[src/rtl/coherence_pkg.sv]
// Shared definitions for the MSI home-node directory.
//   - 3-bit message codes exchanged between caches and the directory
//   - 2-bit directory entry state codes
//   - controller FSM state enum
package coherence_pkg;

  localparam logic [2:0] MSG_READ_MISS  = 3'b000;
  localparam logic [2:0] MSG_READ_HIT   = 3'b001;
  localparam logic [2:0] MSG_WRITE_HIT  = 3'b010;
  localparam logic [2:0] MSG_INVAL      = 3'b011;
  localparam logic [2:0] MSG_WRITE_MISS = 3'b100;
  localparam logic [2:0] MSG_FETCH      = 3'b101;
  localparam logic [2:0] MSG_FETCH_INV  = 3'b110;
  localparam logic [2:0] MSG_EMPTY      = 3'b111;

  localparam logic [1:0] DIR_UNCACHED = 2'b00;
  localparam logic [1:0] DIR_SHARED   = 2'b01;
  localparam logic [1:0] DIR_EXCL     = 2'b10;

  typedef enum logic [2:0] {
    ST_IDLE,
    ST_INVAL,
    ST_FETCH,
    ST_WAIT_WB,
    ST_REPLY
  } ctl_state_t;

endpackage

[src/rtl/dir_sharer_scan.sv]
// Combinational lowest-set-bit finder over a sharer vector.
//   vec   : NODES-bit sharer vector
//   idx   : index of the lowest set bit (0 when none)
//   found : high when at least one bit of vec is set
module dir_sharer_scan #(
  parameter int NODES = 4,
  localparam int NW = (NODES > 1) ? $clog2(NODES) : 1
) (
  input  logic [NODES-1:0] vec,
  output logic [NW-1:0]    idx,
  output logic             found
);

  // Scan from the top down so the lowest set bit is the last one written.
  always_comb begin
    idx   = '0;
    found = 1'b0;
    for (int i = NODES - 1; i >= 0; i--) begin
      if (vec[i]) begin
        idx   = NW'(i);
        found = 1'b1;
      end
    end
  end

endmodule

[src/rtl/coherence_directory.sv]
// MSI home-node directory controller.
//   clock, reset               : rising-edge clock, synchronous active-high reset
//   req_valid/req_ready        : request handshake (ready only while idle)
//   req_acao/req_node/req_block: miss type, requesting cache, block
//   escrita/msg_node/msg_block : invalidate / fetch / fetch-invalidate to a cache
//   wb_valid                   : owner write-back strobe, honoured only in WAIT_WB
//   reply_valid/node/block     : one-cycle data reply to the requester
module coherence_directory
  import coherence_pkg::*;
#(
  parameter int NODES  = 4,
  parameter int BLOCKS = 4,
  localparam int NW = (NODES  > 1) ? $clog2(NODES)  : 1,
  localparam int BW = (BLOCKS > 1) ? $clog2(BLOCKS) : 1
) (
  input  logic          clock,
  input  logic          reset,
  input  logic          req_valid,
  output logic          req_ready,
  input  logic [2:0]    req_acao,
  input  logic [NW-1:0] req_node,
  input  logic [BW-1:0] req_block,
  output logic [2:0]    escrita,
  output logic [NW-1:0] msg_node,
  output logic [BW-1:0] msg_block,
  input  logic          wb_valid,
  output logic          reply_valid,
  output logic [NW-1:0] reply_node,
  output logic [BW-1:0] reply_block
);

  function automatic logic [NODES-1:0] node_bit(input logic [NW-1:0] n);
    node_bit = NODES'(1) << n;
  endfunction

  ctl_state_t       state, next_state;
  logic [1:0]       dir_state   [BLOCKS];
  logic [NODES-1:0] dir_sharers [BLOCKS];

  logic [2:0]       lat_acao;
  logic [NW-1:0]    lat_node;
  logic [BW-1:0]    lat_block;
  logic [NODES-1:0] pend, n_pend;

  logic [2:0]       n_escrita;
  logic [NW-1:0]    n_msg_node, n_reply_node;
  logic [BW-1:0]    n_msg_block, n_reply_block;
  logic             n_reply;

  logic [1:0]       cur_state;
  logic [NODES-1:0] cur_sharers, others, scan_vec;
  logic [NW-1:0]    owner_idx, inv_idx;
  logic             owner_found, inv_found, owner_hit, is_miss;

  assign req_ready   = (state == ST_IDLE);
  assign cur_state   = dir_state[req_block];
  assign cur_sharers = dir_sharers[req_block];
  assign others      = cur_sharers & ~node_bit(req_node);
  assign owner_hit   = owner_found && (owner_idx == req_node);
  assign is_miss     = (req_acao == MSG_READ_MISS) || (req_acao == MSG_WRITE_MISS);
  // While idle the invalidate scanner looks at the candidate set of the
  // incoming request; during INVAL it walks the still-pending sharers.
  assign scan_vec    = (state == ST_IDLE) ? others : pend;

  dir_sharer_scan #(.NODES(NODES)) u_owner_scan (
    .vec   (cur_sharers),
    .idx   (owner_idx),
    .found (owner_found)
  );

  dir_sharer_scan #(.NODES(NODES)) u_inval_scan (
    .vec   (scan_vec),
    .idx   (inv_idx),
    .found (inv_found)
  );

  // Outputs are registered from next-cycle values so every message and
  // reply appears in the cycle that its state occupies.
  always_comb begin
    next_state    = state;
    n_escrita     = MSG_EMPTY;
    n_msg_node    = msg_node;
    n_msg_block   = msg_block;
    n_reply_node  = reply_node;
    n_reply_block = reply_block;
    n_pend        = pend;
    unique case (state)
      ST_IDLE: begin
        if (req_valid && is_miss) begin
          if (cur_state == DIR_EXCL && !owner_hit) begin
            next_state  = ST_FETCH;
            n_escrita   = (req_acao == MSG_READ_MISS) ? MSG_FETCH : MSG_FETCH_INV;
            n_msg_node  = owner_idx;
            n_msg_block = req_block;
          end else if (cur_state == DIR_SHARED && req_acao == MSG_WRITE_MISS && inv_found) begin
            next_state  = ST_INVAL;
            n_escrita   = MSG_INVAL;
            n_msg_node  = inv_idx;
            n_msg_block = req_block;
            n_pend      = others & ~node_bit(inv_idx);
          end else begin
            next_state = ST_REPLY;
          end
        end
      end
      ST_INVAL: begin
        if (inv_found) begin
          n_escrita   = MSG_INVAL;
          n_msg_node  = inv_idx;
          n_msg_block = lat_block;
          n_pend      = pend & ~node_bit(inv_idx);
        end else begin
          next_state = ST_REPLY;
        end
      end
      ST_FETCH:   next_state = ST_WAIT_WB;
      ST_WAIT_WB: if (wb_valid) next_state = ST_REPLY;
      ST_REPLY:   next_state = ST_IDLE;
      default:    next_state = ST_IDLE;
    endcase
    n_reply = (next_state == ST_REPLY);
    if (n_reply) begin
      n_reply_node  = (state == ST_IDLE) ? req_node  : lat_node;
      n_reply_block = (state == ST_IDLE) ? req_block : lat_block;
    end
  end

  // Control state, registered outputs and directory entries
  always_ff @(posedge clock) begin
    if (reset) begin
      state       <= ST_IDLE;
      escrita     <= MSG_EMPTY;
      msg_node    <= '0;
      msg_block   <= '0;
      reply_valid <= 1'b0;
      reply_node  <= '0;
      reply_block <= '0;
      for (int b = 0; b < BLOCKS; b++) begin
        dir_state[b]   <= DIR_UNCACHED;
        dir_sharers[b] <= '0;
      end
    end else begin
      state       <= next_state;
      escrita     <= n_escrita;
      msg_node    <= n_msg_node;
      msg_block   <= n_msg_block;
      reply_valid <= n_reply;
      reply_node  <= n_reply_node;
      reply_block <= n_reply_block;
      if (state == ST_REPLY) begin
        if (lat_acao == MSG_WRITE_MISS) begin
          dir_state[lat_block]   <= DIR_EXCL;
          dir_sharers[lat_block] <= node_bit(lat_node);
        end else if (!(dir_state[lat_block] == DIR_EXCL &&
                       dir_sharers[lat_block] == node_bit(lat_node))) begin
          // Read miss: owner re-reads leave the entry alone, everyone else
          // joins the sharer set (a previous owner stays in it).
          dir_state[lat_block]   <= DIR_SHARED;
          dir_sharers[lat_block] <= dir_sharers[lat_block] | node_bit(lat_node);
        end
      end
    end
  end

  // Request latch and pending-invalidate vector
  always_ff @(posedge clock) begin
    pend <= n_pend;
    if (state == ST_IDLE && req_valid) begin
      lat_acao  <= req_acao;
      lat_node  <= req_node;
      lat_block <= req_block;
    end
  end

endmodule

[config.mk]
export PLATFORM = ihp-sg13g2
export DESIGN_NAME = coherence_directory
export DESIGN_NICKNAME = d
export VERILOG_FILES = /design/src/rtl/coherence_pkg.sv /design/src/rtl/dir_sharer_scan.sv /design/src/rtl/coherence_directory.sv
export SDC_FILE = /design/constraint.sdc
export NUM_CORES = 1
export LEC_CHECK = 0
export BUFFER_PORTS_ARGS = -buffer_cell sg13g2_buf_2
export CORE_MARGIN = 17
export CORE_UTILIZATION = 60
export CTS_BUF_LIST = sg13g2_buf_16
export CTS_CLUSTER_DIAMETER = 80
export DETAILED_ROUTE_END_ITERATION = 7
export GPL_ROUTABILITY_DRIVEN = 0
export GPL_TIMING_DRIVEN = 1
export PLACE_DENSITY = 0.83
export SLEW_MARGIN = 20
export SYNTH_ARGS = -nofsm -noshare
export SYNTH_HDL_FRONTEND = slang
export SYNTH_SLANG_ARGS = --single-unit
[constraint.sdc]
create_clock -name clock -period 2.3 [get_ports clock]
set_input_delay 0.23 -clock clock [delete_from_list [all_inputs] [get_ports clock]]
set_output_delay 0.23 -clock clock [all_outputs]
set_load 0.005 [all_outputs]
==> results of run 1 <==
## where the power goes
part	total, mW	internal (mW)	switching, mW
sequential	1.24	1.22	0.0207
combinational	0.134	0.0705	0.0637
clock	0.838	0.575	0.262
total	2.21	1.86	0.347
## worst min path at each step
stage	slack, ns	startpoint	endpoint	cells after the start
global placement	0.27	pend[0]	pend[0]	1
CTS	0.24	req_acao[2]	escrita[0]	2
detailed placement	0.27	pend[0]	pend[0]	1
floorplan	0.25	pend[0]	pend[0]	1
global route	0.25	req_acao[2]	escrita[0]	2
finish	0.25	req_acao[2]	escrita[0]	2
## routing by layer
layer   global-route usage [%]  wire length, um  share of wire, %  up-vias
Metal3                    11.8             3870                41       93
Metal2                    22.7             5110                54     1073
Metal5                       0                5             0.053        -
Metal1                       -                -                 -     1259
Metal4                  0.0286              467               4.9        2
## area by class of cell
cell class | instances | share of cell area, %
Multi-Input combinational cell | 228 | 42.2
Sequential cell | 51 | 38.9
Clock buffer | 9 | 6.36
Tie cell | 51 | 5.77
Timing Repair Buffer | 39 | 5.06
Inverter | 15 | 1.30
Clock inverter | 5 | 0.424
## cell usage after synthesis, drive strengths merged
| cell | n |
|---|---|
| nand2b | 10 |
| dfrbpq | 51 |
| nand2 | 32 |
| or2 | 4 |
| nand3b | 5 |
| and3 | 1 |
| nand4 | 5 |
| buf | 15 |
| or3 | 3 |
| a221oi | 5 |
| and2 | 6 |
| nor2 | 17 |
| a22oi | 3 |
| nor3 | 10 |
| a21o | 5 |
| mux4 | 11 |
| nor4 | 4 |
| a21oi | 12 |
| nand3 | 10 |
| tiehi | 1 |
| nor2b | 36 |
| o21ai | 18 |
| and4 | 2 |
| mux2 | 29 |
| inv | 15 |
## per-stage QoR
stage               std cells  area, sq um  worst slack, ns  total power [mW]  util, %
floorplan                 360         5820            0.715              1.35        -
finish                    398         6420            0.372              2.21     74.5
global placement          384         5980            0.413              1.38     69.4
detailed placement        384         5980            0.361              1.38     69.4
CTS                       398         6420            0.384              2.22     74.5
global route              398         6420            0.183              2.27     74.5
## logic make-up (layout without fill, tap and decap cells)
kind of cell | Yosys count | in the layout | share of synthesized area (%)
buffers and inverters | 30 | 68 | 4.49
AOI/OAI and AO/OA | 43 | 43 | 8.08
other | 1 | 51 | 0.133
and+or+nand+nor | 145 | 145 | 24.2
DFF | 51 | 51 | 45.8
muxes | 40 | 40 | 17.3
## state kept, by name, indices dropped and copies added (netlist names), named ones only
| register | count |
|---|---|
| dir_sharers | 16 |
| dir_state | 8 |
| escrita | 3 |
| lat_acao | 3 |
| lat_block | 2 |
| lat_node | 2 |
| msg_block | 2 |
| msg_node | 2 |
| pend | 4 |
| reply_block | 2 |
| reply_node | 2 |
| reply_valid | 1 |
| state | 2 |
## worst register-to-register path: cells and delay by family (launching register included)
kind	cells	stage delay, ns
AO/OA/AOI/OAI	2	0.34
buffers and inverters	2	0.24
flip-flops	1	0.25
multiplexers	1	0.19
AND/OR/NAND/NOR	4	0.78
==> results.sh, run 1 <==
export IMPL_status="finished clean"
export IMPL_rows=24
export IMPL_clk_pin_slew_ns=0.02
export IMPL_max_slew_margin_pct=83.6
export IMPL_rrSetupSlack_ns=0.37
export IMPL_nNetsFinal=406
export IMPL_grt_pass1_vias=2428
export IMPL_finalSetupViolations=0
export IMPL_dr_pass1_iters=4
export IMPL_crit_path_start_kind="flip-flop"
export IMPL_hold_viol=0
export IMPL_critPathSlowestCell="nand4_1"
export IMPL_worstPathMaxFanout=8
export IMPL_initial_core_util_pct=63.3
export IMPL_vias=2427
export IMPL_cts_resized_gates=0
export IMPL_final_cell_mix="dfrbpq_1, tiehi, nor2b_1"
export IMPL_yosys_area_top_type="dfrbpq_1"
export IMPL_synth_avg_cell_area_sq_um=17.6
export IMPL_critPathLaunch="state[0]"
export IMPL_core_sq_um=8620
export IMPL_clockBufferDepth=2
export IMPL_total_leakage_power_nw=179
export IMPL_rsz0062_at_grt="no"
export IMPL_die_x_um=129
export IMPL_syn_inst=310
export IMPL_drive_gt1_share_pct=9.30
export IMPL_cts_hold_fix_buffers=0
export IMPL_holdWs_ns=0.249
export IMPL_overflow=0
export IMPL_critPathArrivalTime_ns=1.97
export IMPL_wl_per_cell_um=23.8
export IMPL_dp_hpwl_um=7300
export IMPL_postCtsSetupRepairBufs=0
export IMPL_cp_depth=9
export IMPL_yosysUniqueCellTypes=31
export IMPL_ir_drop_uv=5440
export IMPL_seq_area_sq_um=2500
export IMPL_ff2ff_path_depth=9
export IMPL_cts_buffers=9
export IMPL_h_tree_depth=3
export IMPL_cp_endpoint="reply_block[0]"
export IMPL_grt_pass1_wl_um=15500
export IMPL_worstHoldPathType="primary input to flip-flop"
export IMPL_ys_warn_count=1
export IMPL_cts_tree="built"
export IMPL_ant_nets=0
export IMPL_worst_path_buf_inv=2
export IMPL_r2r_end="reply_block[0]"
export IMPL_seq_area_frac_synth_pct=45.8
export IMPL_crit_chain="or3_1 > buf_1 > inv_2 > nand3_1 > nand4_1 > or2_1 > o21ai_1 > a22oi_1 > mux2_1"
export IMPL_worst_setup_path_end_kind="flip-flop"
export IMPL_post_route_period_util_pct=83.8
export IMPL_multi_input_area_sq_um=2710
export IMPL_fmax_ghz=0.519
export IMPL_clock_latency_ns=0.16
export IMPL_r2r_start="state[0]"
export IMPL_synth_seq_cells=51
export IMPL_drc=0
export IMPL_post_route_min_period_ns=1.93
export IMPL_die_area_sq_um=16700
export IMPL_clockRootBuffer="buf_16"
export IMPL_max_cap_violations=0
export IMPL_grt_usage_pct=8.31
export IMPL_antenna_found_initial=0
export IMPL_portBuffers=23
export IMPL_areaGrowthSynthToFinish_pct=17.6
export IMPL_routed_wl_um=9450
export IMPL_critPathKind="flip-flop to flip-flop"
export IMPL_slew_violations=0
export IMPL_worstMarginPinSlew_ns=0.412
export IMPL_power_density_nw_per_um2=345
export IMPL_max_stage_delay_ns=0.26
export IMPL_clock_sinks=51
export IMPL_finalSetupTns_ns=0
export IMPL_drv_fanout=0
export IMPL_drtIter0Drc=220
export IMPL_cp_top_family="simple AND/OR/NAND/NOR gates"
export IMPL_yosys_area_top_type_share_pct=45.8
export IMPL_die_h_um=129
export IMPL_synth_cell_area_sq_um=5460
export IMPL_antenna_cells=0
export IMPL_cp_required_ns=2.34
export IMPL_viasPerCell=6.10
export IMPL_grt_start_max_net_pins=9
export IMPL_finClkSkew_ns=0.00146
export IMPL_pin_count=24
export IMPL_synth_top_cells_by_area="dfrbpq_1, mux2_1, mux4_1"
export IMPL_tap_cells=0
export IMPL_nFillCells=366
Power figures use the tool's default switching activity.
==> run 2: changes to the inputs <==
--- a/config.mk
+++ b/config.mk
@@ -5,15 +5,16 @@
 export SDC_FILE = /design/constraint.sdc
 export NUM_CORES = 1
 export LEC_CHECK = 0
+export ABC_AREA = 1
 export BUFFER_PORTS_ARGS = -buffer_cell sg13g2_buf_2
 export CORE_MARGIN = 17
-export CORE_UTILIZATION = 60
+export CORE_UTILIZATION = 54
 export CTS_BUF_LIST = sg13g2_buf_16
 export CTS_CLUSTER_DIAMETER = 80
 export DETAILED_ROUTE_END_ITERATION = 7
 export GPL_ROUTABILITY_DRIVEN = 0
 export GPL_TIMING_DRIVEN = 1
-export PLACE_DENSITY = 0.83
+export PLACE_DENSITY = 0.78
 export SLEW_MARGIN = 20
 export SYNTH_ARGS = -nofsm -noshare
 export SYNTH_HDL_FRONTEND = slang
==> constraint.sdc (replaced) <==
create_clock -name clock -period 1.75 [get_ports clock]
set_input_delay 0.175 -clock clock [delete_from_list [all_inputs] [get_ports clock]]
set_output_delay 0.175 -clock clock [all_outputs]
set_load 0.005 [all_outputs]
==> run 2 against run 1 <==
- register-to-register slack worse by 0.20 ns
- synthesized area up 3.7%
- non-clock buffer count rose by 6
- critical endpoint is now dir_state[3][0]
- via count increased by 22%
- wire length increased by 13%
- die area up 11%
- fmax grew 22%
- global-route usage shrank 0.098 points
==> results.sh, run 2 <==
export IMPL_r2r_end="dir_state[3][0]"
export IMPL_synth_cell_area_sq_um=5660
export IMPL_routed_wl_um=10700
export IMPL_holdWs_ns=0.151
export IMPL_cts_buffers=9
export IMPL_hold_viol=0
export IMPL_critPathKind="flip-flop to flip-flop"
export IMPL_seq_area_sq_um=2500
export IMPL_max_slew_margin_pct=87.0
export IMPL_worstPathMaxFanout=7
export IMPL_power_density_nw_per_um2=459
export IMPL_drv_fanout=0
export IMPL_dr_max_layer_used="Metal4"
export IMPL_grt_start_max_net_pins=9
export IMPL_hold_path_startpoint="req_acao[2]"
export IMPL_die_h_um=136
export IMPL_clock_latency_ns=0.16
export IMPL_final_common_cell="nand2_1"
export IMPL_crit_path_start_kind="flip-flop"
export IMPL_post_route_period_util_pct=90.3
export IMPL_antenna_found_initial=0
export IMPL_cp_required_ns=1.79
export IMPL_die_area_sq_um=18600
export IMPL_worst_setup_path_end_kind="flip-flop"
export IMPL_clock_sinks=51
export IMPL_cts_tree="built"
export IMPL_slew_violations=0
export IMPL_crit_chain="inv_1 > a21oi_1 > o21ai_1 > nand2_1 > nor2_1 > nor2_1 > nor2b_1 > nand2_1 > nand2_1 > nand2_2 > inv_1 > nand2_1 > nand3_1 > buf_4 > nand2_1 > nand2_1"
export IMPL_viasPerCell=5.59
export IMPL_yosysUniqueCellTypes=28
export IMPL_rsz0062_at_grt="no"
export IMPL_nNetsFinal=538
export IMPL_yosys_area_top_type="dfrbpq_1"
export IMPL_wl_per_cell_um=20.2
export IMPL_grt_pass1_vias=2870
export IMPL_critPathSlowestCell="dfrbpq_1"
export IMPL_ir_drop_uv=8380
export IMPL_ff2ff_path_depth=16
export IMPL_hold_depth=2
export IMPL_worstMarginPinSlew_ns=0.325
export IMPL_syn_inst=431
export IMPL_areaGrowthSynthToFinish_pct=17.7
export IMPL_post_route_min_period_ns=1.58
export IMPL_clockBufferDepth=2
export IMPL_grt_usage_pct=8.21
export IMPL_critPathArrivalTime_ns=1.62
export IMPL_ys_warn_count=1
export IMPL_synth_most_common_cell="nand2_1"
export IMPL_pin_count=24
export IMPL_fmax_ghz=0.633
export IMPL_multi_input_area_sq_um=2680
export IMPL_cpMostUsedCell="nand2_1"
export IMPL_max_stage_delay_ns=0.25
export IMPL_largest_register_ffs=16
export IMPL_dr_wl_metal4_um=658
export IMPL_h_tree_depth=3
export IMPL_setup_slack_ns=0.170
export IMPL_dp_cells=513
export IMPL_finClkSkew_ns=0.00251
export IMPL_yosys_area_top_type_share_pct=44.1
export IMPL_die_x_um=136
export IMPL_top_register="dir_sharers"
export IMPL_dr_wl_metal3_um=4790
export IMPL_drtIter0Drc=212
export IMPL_drive_gt1_share_pct=11.1
export IMPL_finalSetupViolations=0
export IMPL_synth_top_cells_by_area="dfrbpq_1, nand2_1, nand3_1"
export IMPL_overflow=0
export IMPL_vias=2962
export IMPL_portBuffers=23
export IMPL_clk_pin_slew_ns=0.02
export IMPL_ant_nets=0
export IMPL_antenna_cells=0
export IMPL_clockRootBuffer="buf_16"
export IMPL_nFillCells=535
export IMPL_synth_seq_cells=51
export IMPL_initial_core_util_pct=56.6
export IMPL_grt_pass1_wl_um=17000
export IMPL_whs_endpoint="escrita[0]"
export IMPL_rows=26
export IMPL_seq_area_frac_synth_pct=44.1
export IMPL_finalSetupTns_ns=0
export IMPL_synthFlopType="dfrbpq_1"
export IMPL_core_sq_um=10000
export IMPL_rrSetupSlack_ns=0.17
export IMPL_worstHoldPathType="primary input to flip-flop"
export IMPL_dp_slack_ns=0.0652
export IMPL_reg_top3="dir_sharers: 16 flops, dir_state: 8 flops, pend: 4 flops"
export IMPL_wl_metal2_um=5270
export IMPL_final_cells=530
export IMPL_synth_avg_cell_area_sq_um=13.1
export IMPL_status="finished clean"
export IMPL_final_cell_mix="nand2_1, tiehi, inv_1, dfrbpq_1, nand3_1"
export IMPL_drc=0
export IMPL_dr_pass1_iters=4
export IMPL_final_util_pct=66.6
export IMPL_total_leakage_power_nw=240
export IMPL_tap_cells=0
export IMPL_dp_hpwl_um=8530
export IMPL_ys_top_cells_by_count="nand2_1, dfrbpq_1, inv_1"
export IMPL_max_cap_violations=0
==> run 2: cell count changes after synthesis, sizes merged, moves of 6 or more <==
cell,before,now
nand2b,10,4
nor2,17,32
nand2,32,153
mux2,29,1
nor2b,36,13
mux4,11,0
inv,15,49
o21ai,18,37
nand3,10,42
nor3,10,3
==> run 2: layout make-up <==
type,count,share of cell area [%]
Sequential cell,51,37.5
Tie cell,51,5.55
Clock buffer,9,6.13
Clock inverter,5,0.408
Inverter,49,4.27
Multi-Input combinational cell,320,40.2
Timing Repair Buffer,45,5.88
==> run 2: metal layers <==
metal | global-route usage (%) | up-vias
Metal5 | 0 | -
Metal4 | 0 | 0
Metal2 | 20.5 | 1294
Metal3 | 13.2 | 108
Metal1 | - | 1560
==> run 2: worst max-delay path by stage <==
stage | depth (start not counted) | to
after floorplan | 15 | reply_block[0]
after global placement | 15 | dir_sharers[3][2]
after detailed placement | 16 | reply_node[0]
after CTS | 15 | dir_state[3][0]
after global routing | 16 | dir_state[3][0]
final | 16 | dir_state[3][0]
==> run 2: kinds of logic (layout without fill, tap and decap cells) <==
logic type | count (synthesis) | count (layout) | synth area share, %
and+or+nand+nor | 259 | 259 | 36.9
buffers and inverters | 59 | 108 | 8.43
other | 1 | 51 | 0.128
AOI/OAI and AO/OA | 60 | 60 | 10.1
DFF | 51 | 51 | 44.1
muxes | 1 | 1 | 0.321
==> run 2: where the power goes <==
| group | internal [mW] | switching [mW] |
|---|---|---|
| Clock | 0.756 | 0.341 |
| Sequential | 1.64 | 0.0292 |
| Combinational | 0.102 | 0.190 |
==> run 2: repair_timing <==
action,in CTS,in global routing
setup buffers,0,3
endpoints found under the setup margin,0,28
endpoints found under the hold margin,0,0
hold buffers,0,0
resized for setup,0,5
==> run 2: per-stage QoR <==
step	cell area, sq um	power, mW
final	6660	3.06
after global routing	6660	3.17
after CTS	6610	3.07
after detailed placement	6180	1.96
after global placement	6180	1.95
after floorplan	6020	1.89
==> run 2: critical path: cells and delay by family, from the launching register on <==
| kind | cells | cell delay, ns |
|---|---|---|
| buffers and inverters | 3 | 0.34 |
| and+or+nand+nor | 11 | 0.74 |
| DFF | 1 | 0.25 |
| AOI/OAI and AO/OA | 2 | 0.15 |
